===== src/rtl/control_inputs_conditioner.sv =====
// Conditions the board keys and slide switches for the audio system PIO inputs:
// 2-FF synchronisers, per-input debouncers, next/previous hold pulses,
// a toggled pause level and a prioritised pair of filter enables.
//
// state    | meaning
// ---------+---------------------------------------------
// IDLE     | no next/previous pulse in progress
// HOLD_ANT | previous-track pulse high, hold counter running
// HOLD_SIG | next-track pulse high, hold counter running
module control_inputs_conditioner #(
  parameter int DEBOUNCE_CYCLES = 1_000_000,
  parameter int HOLD_CYCLES     = 5_000_000,
  parameter int CNT_W           = 23
) (
  input  logic clk_clk,
  input  logic reset_reset_n,
  input  logic key_anterior_n,
  input  logic key_siguiente_n,
  input  logic key_pausa_n,
  input  logic sw_filt1,
  input  logic sw_filt2,
  input  logic pause_clr,
  output logic anterior_sw_export,
  output logic siguiente_sw_export,
  output logic pausa_sw_export,
  output logic filt1_sw_export,
  output logic filt2_sw_export
);

  // Bit order: 0 anterior, 1 siguiente, 2 pausa, 3 filt1, 4 filt2.
  // Keys idle high (released), switches idle low.
  localparam logic [4:0]       IDLE_LEVELS = 5'b00111;
  localparam logic [CNT_W-1:0] DB_LAST     = CNT_W'(DEBOUNCE_CYCLES - 1);
  localparam logic [CNT_W-1:0] HOLD_LAST   = CNT_W'(HOLD_CYCLES - 1);

  typedef enum logic [1:0] {IDLE, HOLD_ANT, HOLD_SIG} state_t;

  logic [4:0]       raw;
  logic [4:0]       sync1;
  logic [4:0]       sync2;
  logic [4:0]       db;
  logic [CNT_W-1:0] db_cnt [5];
  logic [2:0]       db_d;
  logic [2:0]       press;
  logic             ev_ant;
  logic             ev_sig;
  logic             ev_pau;
  state_t           state;
  logic [CNT_W-1:0] hold_cnt;

  assign raw    = {sw_filt2, sw_filt1, key_pausa_n, key_siguiente_n, key_anterior_n};
  assign press  = db_d & ~db[2:0];
  assign ev_ant = press[0];
  assign ev_sig = press[1];
  assign ev_pau = press[2];

  // Two-stage synchroniser for the asynchronous board inputs.
  always_ff @(posedge clk_clk or negedge reset_reset_n) begin
    if (!reset_reset_n) begin
      sync1 <= IDLE_LEVELS;
      sync2 <= IDLE_LEVELS;
    end else begin
      sync1 <= raw;
      sync2 <= sync1;
    end
  end

  // Debouncers: accept a new level once it has differed for DEBOUNCE_CYCLES samples.
  always_ff @(posedge clk_clk or negedge reset_reset_n) begin
    if (!reset_reset_n) begin
      db <= IDLE_LEVELS;
      for (int i = 0; i < 5; i++) db_cnt[i] <= '0;
    end else begin
      for (int i = 0; i < 5; i++) begin
        if (sync2[i] == db[i]) begin
          db_cnt[i] <= '0;
        end else if (db_cnt[i] == DB_LAST) begin
          db[i]     <= sync2[i];
          db_cnt[i] <= '0;
        end else begin
          db_cnt[i] <= db_cnt[i] + 1'b1;
        end
      end
    end
  end

  // Previous debounced key levels, used to find the 1->0 press edge.
  always_ff @(posedge clk_clk or negedge reset_reset_n) begin
    if (!reset_reset_n) db_d <= IDLE_LEVELS[2:0];
    else                db_d <= db[2:0];
  end

  // Next/previous pulse FSM; simultaneous presses on both keys are discarded.
  always_ff @(posedge clk_clk or negedge reset_reset_n) begin
    if (!reset_reset_n) begin
      state               <= IDLE;
      hold_cnt            <= '0;
      anterior_sw_export  <= 1'b0;
      siguiente_sw_export <= 1'b0;
    end else if (ev_ant && !ev_sig) begin
      state               <= HOLD_ANT;
      hold_cnt            <= '0;
      anterior_sw_export  <= 1'b1;
      siguiente_sw_export <= 1'b0;
    end else if (ev_sig && !ev_ant) begin
      state               <= HOLD_SIG;
      hold_cnt            <= '0;
      anterior_sw_export  <= 1'b0;
      siguiente_sw_export <= 1'b1;
    end else if (state != IDLE) begin
      if (hold_cnt == HOLD_LAST) begin
        state               <= IDLE;
        hold_cnt            <= '0;
        anterior_sw_export  <= 1'b0;
        siguiente_sw_export <= 1'b0;
      end else begin
        hold_cnt <= hold_cnt + 1'b1;
      end
    end
  end

  // Pause toggles on each press; a clear request overrides a coincident press.
  always_ff @(posedge clk_clk or negedge reset_reset_n) begin
    if (!reset_reset_n)  pausa_sw_export <= 1'b0;
    else if (pause_clr)  pausa_sw_export <= 1'b0;
    else if (ev_pau)     pausa_sw_export <= ~pausa_sw_export;
  end

  // Filter enables; filter 1 masks filter 2.
  always_ff @(posedge clk_clk or negedge reset_reset_n) begin
    if (!reset_reset_n) begin
      filt1_sw_export <= 1'b0;
      filt2_sw_export <= 1'b0;
    end else begin
      filt1_sw_export <= db[3];
      filt2_sw_export <= db[4] & ~db[3];
    end
  end

endmodule

===== config.mk =====
export PLATFORM = ihp-sg13g2
export DESIGN_NAME = control_inputs_conditioner
export DESIGN_NICKNAME = d
export VERILOG_FILES = /design/src/rtl/control_inputs_conditioner.sv
export SDC_FILE = /design/constraint.sdc
export NUM_CORES = 1
export LEC_CHECK = 0
export BUFFER_PORTS_ARGS = -buffer_cell sg13g2_buf_4
export CAP_MARGIN = 10
export CORE_ASPECT_RATIO = 1.75
export CORE_MARGIN = 35
export CORE_UTILIZATION = 50
export DETAILED_ROUTE_END_ITERATION = 16
export GPL_TIMING_DRIVEN = 0
export PLACE_DENSITY = 0.77
export RECOVER_POWER = 25
export SYNTH_ARGS = -nofsm -noshare
export SYNTH_HDL_FRONTEND = slang
export SYNTH_SLANG_ARGS = --single-unit
export TNS_END_PERCENT = 20

===== constraint.sdc =====
create_clock -name clk_clk -period 1.9 [get_ports clk_clk]
set_clock_uncertainty 0.15 [all_clocks]
set_input_delay 0.19 -clock clk_clk [delete_from_list [all_inputs] [get_ports clk_clk]]
set_output_delay 0.19 -clock clk_clk [all_outputs]
set_load 0.01 [all_outputs]

===== ihp-sg13g2_excerpts/config.mk =====
# Some lines of ihp-sg13g2/config.mk
# A value set with ?= is a default, which the design's own settings replace.
export DONT_USE_CELLS += \
sg13g2_lgcp_1 \
sg13g2_sighold \
sg13g2_slgcp_1 \
sg13g2_dfrbp_2
export CORE_MARGIN ?= 17.5
export PLACE_DENSITY ?= 0.65
export MIN_ROUTING_LAYER    ?= Metal2
export MAX_ROUTING_LAYER    ?= Metal5

===== ihp-sg13g2_excerpts/tech.lef =====
# Some lines of ihp-sg13g2/lef/sg13g2_tech.lef
LAYER Metal1
  TYPE ROUTING ;
  DIRECTION HORIZONTAL ;
  PITCH 0.42 ;
  WIDTH 0.16 ;
END Metal1
LAYER Metal2
  TYPE ROUTING ;
  DIRECTION VERTICAL ;
  PITCH 0.48 ;
  WIDTH 0.20 ;
END Metal2
LAYER Metal3
  TYPE ROUTING ;
  DIRECTION HORIZONTAL ;
  PITCH 0.42 ;
  WIDTH 0.20 ;
END Metal3
LAYER Metal4
  TYPE ROUTING ;
  DIRECTION VERTICAL ;
  PITCH 0.48 ;
  WIDTH 0.20 ;
END Metal4
LAYER Metal5
  TYPE ROUTING ;
  DIRECTION HORIZONTAL ;
  PITCH 0.42 ;
  WIDTH 0.20 ;
END Metal5
# Some lines of ihp-sg13g2/lef/sg13g2_stdcell.lef
SITE CoreSite
  CLASS CORE ;
  SIZE 0.48 BY 3.78 ;
END CoreSite

===== ihp-sg13g2_excerpts/setRC.tcl =====
# Some lines of ihp-sg13g2/setRC.tcl
# Resistance in kohm and capacitance in pF, per um of wire. Final timing uses extracted values instead.
set_layer_rc -layer Metal2 -resistance 2.53519E-03 -capacitance 1.69121E-04
set_layer_rc -layer Metal3 -resistance 1.54329E-03 -capacitance 1.82832E-04
set_layer_rc -layer Metal4 -resistance 6.31424E-04 -capacitance 1.66454E-04
set_layer_rc -layer Metal5 -resistance 6.84051E-04 -capacitance 8.57431E-05
set_wire_rc -signal -resistance 2.07259E-03 -capacitance 1.73072E-04
set_wire_rc -clock -resistance 2.48603E-03 -capacitance 1.44812E-04

===== ihp-sg13g2_excerpts/cells.lib =====
/* An excerpt, not the whole library; the values are those that the flow read. It holds, for a
   selection of cell families, the type with the most instances after synthesis. Some cells of the
   worst setup path after synthesis are included. Delay tables are given for some arcs of that path.
   The other tables are samples, cut to their first index points. Everything else is left out. */
/* ihp-sg13g2/lib/sg13g2_stdcell_typ_1p20V_25C.lib */
library (sg13g2_stdcell_typ_1p20V_25C) {
  delay_model : table_lookup;
  capacitive_load_unit (1,pf);
  leakage_power_unit : "1pW";
  time_unit : "1ns";
  voltage_unit : "1V";
  nom_temperature : 25;
  nom_voltage : 1.2;
  operating_conditions (sg13g2_stdcell_typ_1p20V_25C) {
    process : 1;
    temperature : 25;
    voltage : 1.2;
  }
  lu_table_template (TIMING_DELAY_7x7ds1) {
    variable_1 : input_net_transition;
    variable_2 : total_output_net_capacitance;
  }
  power_lut_template (passive_POWER_7x1ds1) {
    variable_1 : input_transition_time;
  }
  cell (sg13g2_dfrbpq_1) {
    area : 48.9888;
    cell_leakage_power : 510.516;
    pin (Q) {
      direction : "output";
      function : "IQ";
      max_capacitance : 0.3;
      timing () {
        related_pin : "CLK";
        timing_sense : non_unate;
        timing_type : rising_edge;
        cell_rise (TIMING_DELAY_7x7ds1) {
          index_1 ("0.0186, 0.0966, 0.174, 0.3294, 0.6408, 1.263, 2.5074");
          index_2 ("0.001, 0.0234, 0.039, 0.0648, 0.108, 0.18, 0.3");
          values ( \
            "0.156312, 0.221556, 0.264872, 0.336742, 0.456284, 0.655461, 0.98727", \
            "0.193883, 0.259702, 0.303134, 0.374646, 0.494267, 0.693571, 1.02603", \
            "0.219552, 0.28525, 0.328671, 0.400172, 0.519756, 0.718981, 1.05283", \
            "0.258003, 0.323679, 0.367198, 0.438686, 0.558207, 0.75734, 1.0894", \
            "0.313349, 0.378983, 0.422406, 0.494019, 0.613563, 0.812697, 1.14462", \
            "0.389671, 0.455303, 0.498808, 0.570266, 0.689911, 0.889149, 1.22102", \
            "0.492522, 0.55849, 0.601935, 0.673454, 0.793027, 0.992345, 1.32417" \
          );
        }
      }
    }
    pin (CLK) {
      direction : "input";
      capacitance : 0.00276968;
      internal_power () {
        rise_power (passive_POWER_7x1ds1) {
          index_1 ("0.0186, 0.0966, 0.174");
          values ( \
            "0.0110468, 0.0106605, 0.0106869" \
          );
        }
      }
    }
    pin (D) {
      direction : "input";
      capacitance : 0.00141962;
    }
    pin (RESET_B) {
      direction : "input";
      capacitance : 0.00508666;
    }
    ff (IQ,IQN) {
      clear : "RESET_B'";
      clocked_on : "CLK";
      next_state : "D";
    }
  }
  cell (sg13g2_inv_1) {
    area : 5.4432;
    cell_leakage_power : 63.0032;
    pin (Y) {
      direction : "output";
      function : "!(A)";
      max_capacitance : 0.3;
    }
    pin (A) {
      direction : "input";
      capacitance : 0.00286745;
    }
  }
  cell (sg13g2_nand4_1) {
    area : 10.8864;
    cell_leakage_power : 91.5718;
    pin (Y) {
      direction : "output";
      function : "!(A*B*C*D)";
      max_capacitance : 0.3;
      timing () {
        related_pin : "B";
        timing_sense : negative_unate;
        timing_type : combinational;
        cell_fall (TIMING_DELAY_7x7ds1) {
          index_1 ("0.0186, 0.0966, 0.174, 0.3294, 0.6408, 1.263, 2.5074");
          index_2 ("0.001, 0.0234, 0.039, 0.0648, 0.108, 0.18, 0.3");
          values ( \
            "0.0712232, 0.249198, 0.371532, 0.573904, 0.912287, 1.4768, 2.41725", \
            "0.0971045, 0.281225, 0.404159, 0.607289, 0.945852, 1.51009, 2.45048", \
            "0.115536, 0.311595, 0.435433, 0.638403, 0.97753, 1.54208, 2.48256", \
            "0.142168, 0.366828, 0.495835, 0.701153, 1.0408, 1.60588, 2.54714", \
            "0.179651, 0.458491, 0.602686, 0.821321, 1.16821, 1.73442, 2.67545", \
            "0.235331, 0.597597, 0.774187, 1.02576, 1.4034, 1.98936, 2.93715", \
            "0.322433, 0.80121, 1.02814, 1.34115, 1.78887, 2.44142, 3.4374" \
          );
        }
      }
    }
    pin (A) {
      direction : "input";
      capacitance : 0.00287103;
    }
    pin (B) {
      direction : "input";
      capacitance : 0.00301034;
    }
    pin (C) {
      direction : "input";
      capacitance : 0.00302907;
    }
    pin (D) {
      direction : "input";
      capacitance : 0.00299934;
    }
  }
  cell (sg13g2_nor2_1) {
    area : 7.2576;
    cell_leakage_power : 82.9235;
    pin (Y) {
      direction : "output";
      function : "!(A+B)";
      max_capacitance : 0.3;
    }
    pin (A) {
      direction : "input";
      capacitance : 0.00304068;
    }
    pin (B) {
      direction : "input";
      capacitance : 0.00291906;
    }
  }
  cell (sg13g2_xor2_1) {
    area : 14.5152;
    cell_leakage_power : 184.817;
    pin (X) {
      direction : "output";
      function : "(A^B)";
      max_capacitance : 0.3;
    }
    pin (A) {
      direction : "input";
      capacitance : 0.00574527;
    }
    pin (B) {
      direction : "input";
      capacitance : 0.00513561;
    }
  }
}

Use of the excerpt's cells after synthesis
{"lib_cell": "dfrbpq_1", "n": 161, "area_um2": 7887.2}
{"lib_cell": "nor2_1", "n": 154, "area_um2": 1117.7}
{"lib_cell": "xor2_1", "n": 68, "area_um2": 987.0}
{"lib_cell": "nand4_1", "n": 51, "area_um2": 555.2}
{"lib_cell": "inv_1", "n": 29, "area_um2": 157.9}
{"lib_cell": "other types (25)", "n": 312, "area_um2": 3367.5}
{"lib_cell": "all cells", "n": 775, "area_um2": 14072.5}

Worst setup path after synthesis, arc by arc
No wires, ideal clock.
{"block": "synth_launch", "path_type": "reg-to-reg", "launch_clk_at_ns": 0.0000}
{"lib_cell": "dfrbpq_1", "pins": "CLK to Q", "edge_in_out": "rise to rise", "in_slew_ns": 0.0000, "load_cap_pF": 0.0144, "arc_delay_ns": 0.1864}
{"lib_cell": "nand4_1", "pins": "B to Y", "edge_in_out": "rise to fall", "in_slew_ns": 0.0687, "load_cap_pF": 0.0022, "arc_delay_ns": 0.0979}
{"lib_cell": "buf_1", "pins": "A to X", "edge_in_out": "fall to fall", "in_slew_ns": 0.0726, "load_cap_pF": 0.0256, "arc_delay_ns": 0.1366}
{"lib_cell": "nor3_2", "pins": "B to Y", "edge_in_out": "fall to rise", "in_slew_ns": 0.0868, "load_cap_pF": 0.0268, "arc_delay_ns": 0.2039}
{"lib_cell": "nand4_1", "pins": "D to Y", "edge_in_out": "rise to fall", "in_slew_ns": 0.2173, "load_cap_pF": 0.0105, "arc_delay_ns": 0.2150}
{"lib_cell": "nor2_2", "pins": "B to Y", "edge_in_out": "fall to rise", "in_slew_ns": 0.1598, "load_cap_pF": 0.0051, "arc_delay_ns": 0.0778}
{"lib_cell": "mux2_1", "pins": "S to X", "edge_in_out": "rise to fall", "in_slew_ns": 0.0633, "load_cap_pF": 0.0014, "arc_delay_ns": 0.1590}
{"block": "synth_capture", "t_arrival_ns": 1.0765, "required_time_ns": 1.6282, "path_slack_ns": 0.5518}

==> out/summary.txt <==
outcome -> finished, violations left
violated checks -> fanout limit
register area share after synthesis -> 56.0%
cts bufs inserted -> 49
max-slew violation count -> 0
CP Depth -> 5
final wirelength -> 21,100 um
Ant. Diodes -> 0
Worst Hold Class -> register to register
Critical Path AT -> 1.73 ns
Pwr Density -> 518 nW/um^2
Yosys cell types -> 30
mapped cell area -> 14,100 um^2
Post-Place Cells -> 829
TNS Setup -> 0 ns
post-layout min period -> 1.64 ns
Die Y-Extent -> 292 um
Worst path most repeated cell -> nand4_1
Layout Cells excl Fill -> 885
Startpoint Class -> register
max incr delay on CP -> 0.39 ns
vias in the first global route -> 5,527
die width -> 197 um
Top FF cell, synth -> dfrbpq_1
Initial Utilization -> 51.5%
RD Place Congestion -> 0.466
row count -> 57
# IOs -> 13
most common cell in the synthesized netlist -> dfrbpq_1
max-cap violations -> 0
gr ovfl total -> 0
initial drt markers -> 314
Setup-failing EPs final -> 0
top cells by area, synth -> dfrbpq_1, nor2_1, xor2_1
max-fanout violation count -> 1
gr usage total -> 5.00%
relative slew slack -> 84.9%
Syn Area/Cell -> 18.2 um^2
flops & latches, synth -> 161
crit-path cells -> nand4_1 -> nor4_2 -> nand4_1 -> xor2_1 -> nor2_2
via/cell ratio -> 6.34
Fmax achieved -> 610 MHz
Syn Inst Count -> 775
clock sinks -> 161
Die ar. -> 57,500 um^2
top cell type's share of synthesized area -> 56.0%
CTS tree -> done
CTS H-tree depth -> 5
Post-Syn Nets -> 783
R2R Setup Slk -> 0.26 ns
Final Hold Fails -> 0
critical setup path kind -> register to register
Routed wire per std cell -> 23.9 um
share of layout cells above drive strength 1 -> 8.47%
DRT Pass-1 Iters -> 4
Worst Hold Slack -> 0.0411 ns
RSZ-0062 raised after global routing -> false
largest net degree at the start of global routing -> 17
initial antenna violation count -> 0
PortBufs -> 12
Yosys top cell by area -> dfrbpq_1
Root Buffer Master -> buf_8
Worst Path Buf+Inv -> 0
core area -> 27,300 um^2
crit-path max FO -> 7
DP HPWL -> 14,700 um
R2R depth -> 5
Peak VDD IR -> 17,100 uV
DP Area -> 14,600 um^2
Core Util, Final -> 59.2%
critical path's slowest cell -> nor4_2
final worst-path cycle share -> 86.3%
fill cell count -> 1,396
DRC errors left -> 0
Post-CTS Setup Repair Bufs -> 0
Worst-Skew Late Latency -> 0.37 ns
Layout area overhead -> 14.8%
post-route cell area -> 16,200 um^2
synth warn -> 1
CTS resizes -> 0
most frequent cells after synthesis -> dfrbpq_1, nor2_1, xor2_1
Reg clk slew, reported paths -> 0.03 ns
Worst EP required -> 2.00 ns
Leakage -> 790 nW
Well Taps -> 0
Final #Nets -> 894
delay-heaviest family, CP -> simple AND/OR/NAND/NOR gates
worst slew pin tran -> 0.380 ns
crit end category -> register
hold path cells -> 0
hold_buf cts -> 6
vias post-DR -> 5,614
Detail Route Antenna Nets -> 0
clk buf depth -> 3
first-pass GRT wire length -> 34,800 um
flip-flops by register name (all words and copies together), names as in the netlist:
name                 count
pausa_sw_export          1
db                       5
sync2                    5
sync1                    5
db_d                     3
db_cnt                 115
filt2_sw_export          1
hold_cnt                23
siguiente_sw_export      1
state                    1
filt1_sw_export          1
worst reg2reg max path, delay by kind of cell (launching register included):
kind | cells | stage delay (ns)
simple gates | 4 | 1.00
flops | 1 | 0.22
xor+xnor | 1 | 0.16
metrics by stage:
step                setup WS [ns]  total power, mW
CTS                         0.263             8.42
finish                      0.261             8.37
global placement            0.225             4.80
floorplan                   0.552             4.73
global route                0.167             8.58
detailed placement          0.287             4.81
power breakdown:
part,switching (mW),total (mW),internal (mW)
clock network,1.09,3.59,2.49
logic,0.0897,0.140,0.0506
registers,0.0195,4.64,4.62
metal layers:
layer | share of wire [%] | routed length (um) | GRT usage (%) | vias to the layer above
Metal5 | 0 | 0 | 0 | -
Metal4 | 2.3 | 485 | 0 | 0
Metal1 | - | - | - | 2970
Metal2 | 63 | 13200 | 14.6 | 2529
Metal3 | 35 | 7400 | 6.28 | 115
path summary, 6_finish.rpt:
check,from,to
min in group asynchronous,reset_reset_n,db_cnt[9]
worst max-delay path,db_cnt[70],db_cnt[88]
max in group asynchronous,reset_reset_n,db_cnt[68]
worst min register to register,sync1[4],sync2[4]
worst max register to register,db_cnt[70],db_cnt[88]
worst min-delay path,sync1[4],sync2[4]
layout make-up:
class	instances	area, um^2	share of cell area, %
buffer	35	299	1.85
sequential	161	7890	48.8
inverter	29	158	0.977
multi-input combinational	550	5730	35.4
timing repair buffer	60	577	3.57
clock inverter	1	5.44	0.0337
clock buffer	49	1500	9.31
cell usage in the layout (no fill, tap or decap), types with 2 or more instances in the layout:
cell type / netlist / routed
nand3_1: 50 / 50
a21oi_1: 17 / 17
nor2_2: 4 / 4
nor2_1: 154 / 154
dlygate4sd3_1: 0 / 6
xor2_1: 68 / 68
buf_1: 26 / 68
and2_1: 16 / 16
buf_8: 2 / 35
or4_1: 2 / 2
nand2b_1: 5 / 5
buf_4: 0 / 6
buf_2: 7 / 7
nor2b_1: 10 / 10
nor3_2: 2 / 2
a21o_1: 2 / 2
or2_1: 5 / 5
dlygate4sd2_1: 0 / 6
nand2_1: 32 / 32
and3_1: 9 / 9
buf_16: 0 / 16
mux2_1: 6 / 6
nand4_1: 51 / 51
and4_1: 13 / 13
nand3b_1: 3 / 3
inv_1: 29 / 30
nor4_1: 13 / 13
nor3_1: 22 / 22
xnor2_1: 59 / 59
dfrbpq_1: 161 / 161
nor4_2: 4 / 4
kinds of logic (layout without fill, tap and decap cells):
kind of cell | after synthesis | count (layout) | share of synthesized area (%)
AND/OR/NAND/NOR | 397 | 397 | 25.5
flip-flops | 161 | 161 | 56.0
XOR/XNOR | 127 | 127 | 13.1
buffers and inverters | 64 | 174 | 3.25
AO/OA/AOI/OAI | 20 | 20 | 1.34
multiplexers | 6 | 6 | 0.774
No activity file was read; power rests on OpenSTA's default activity.
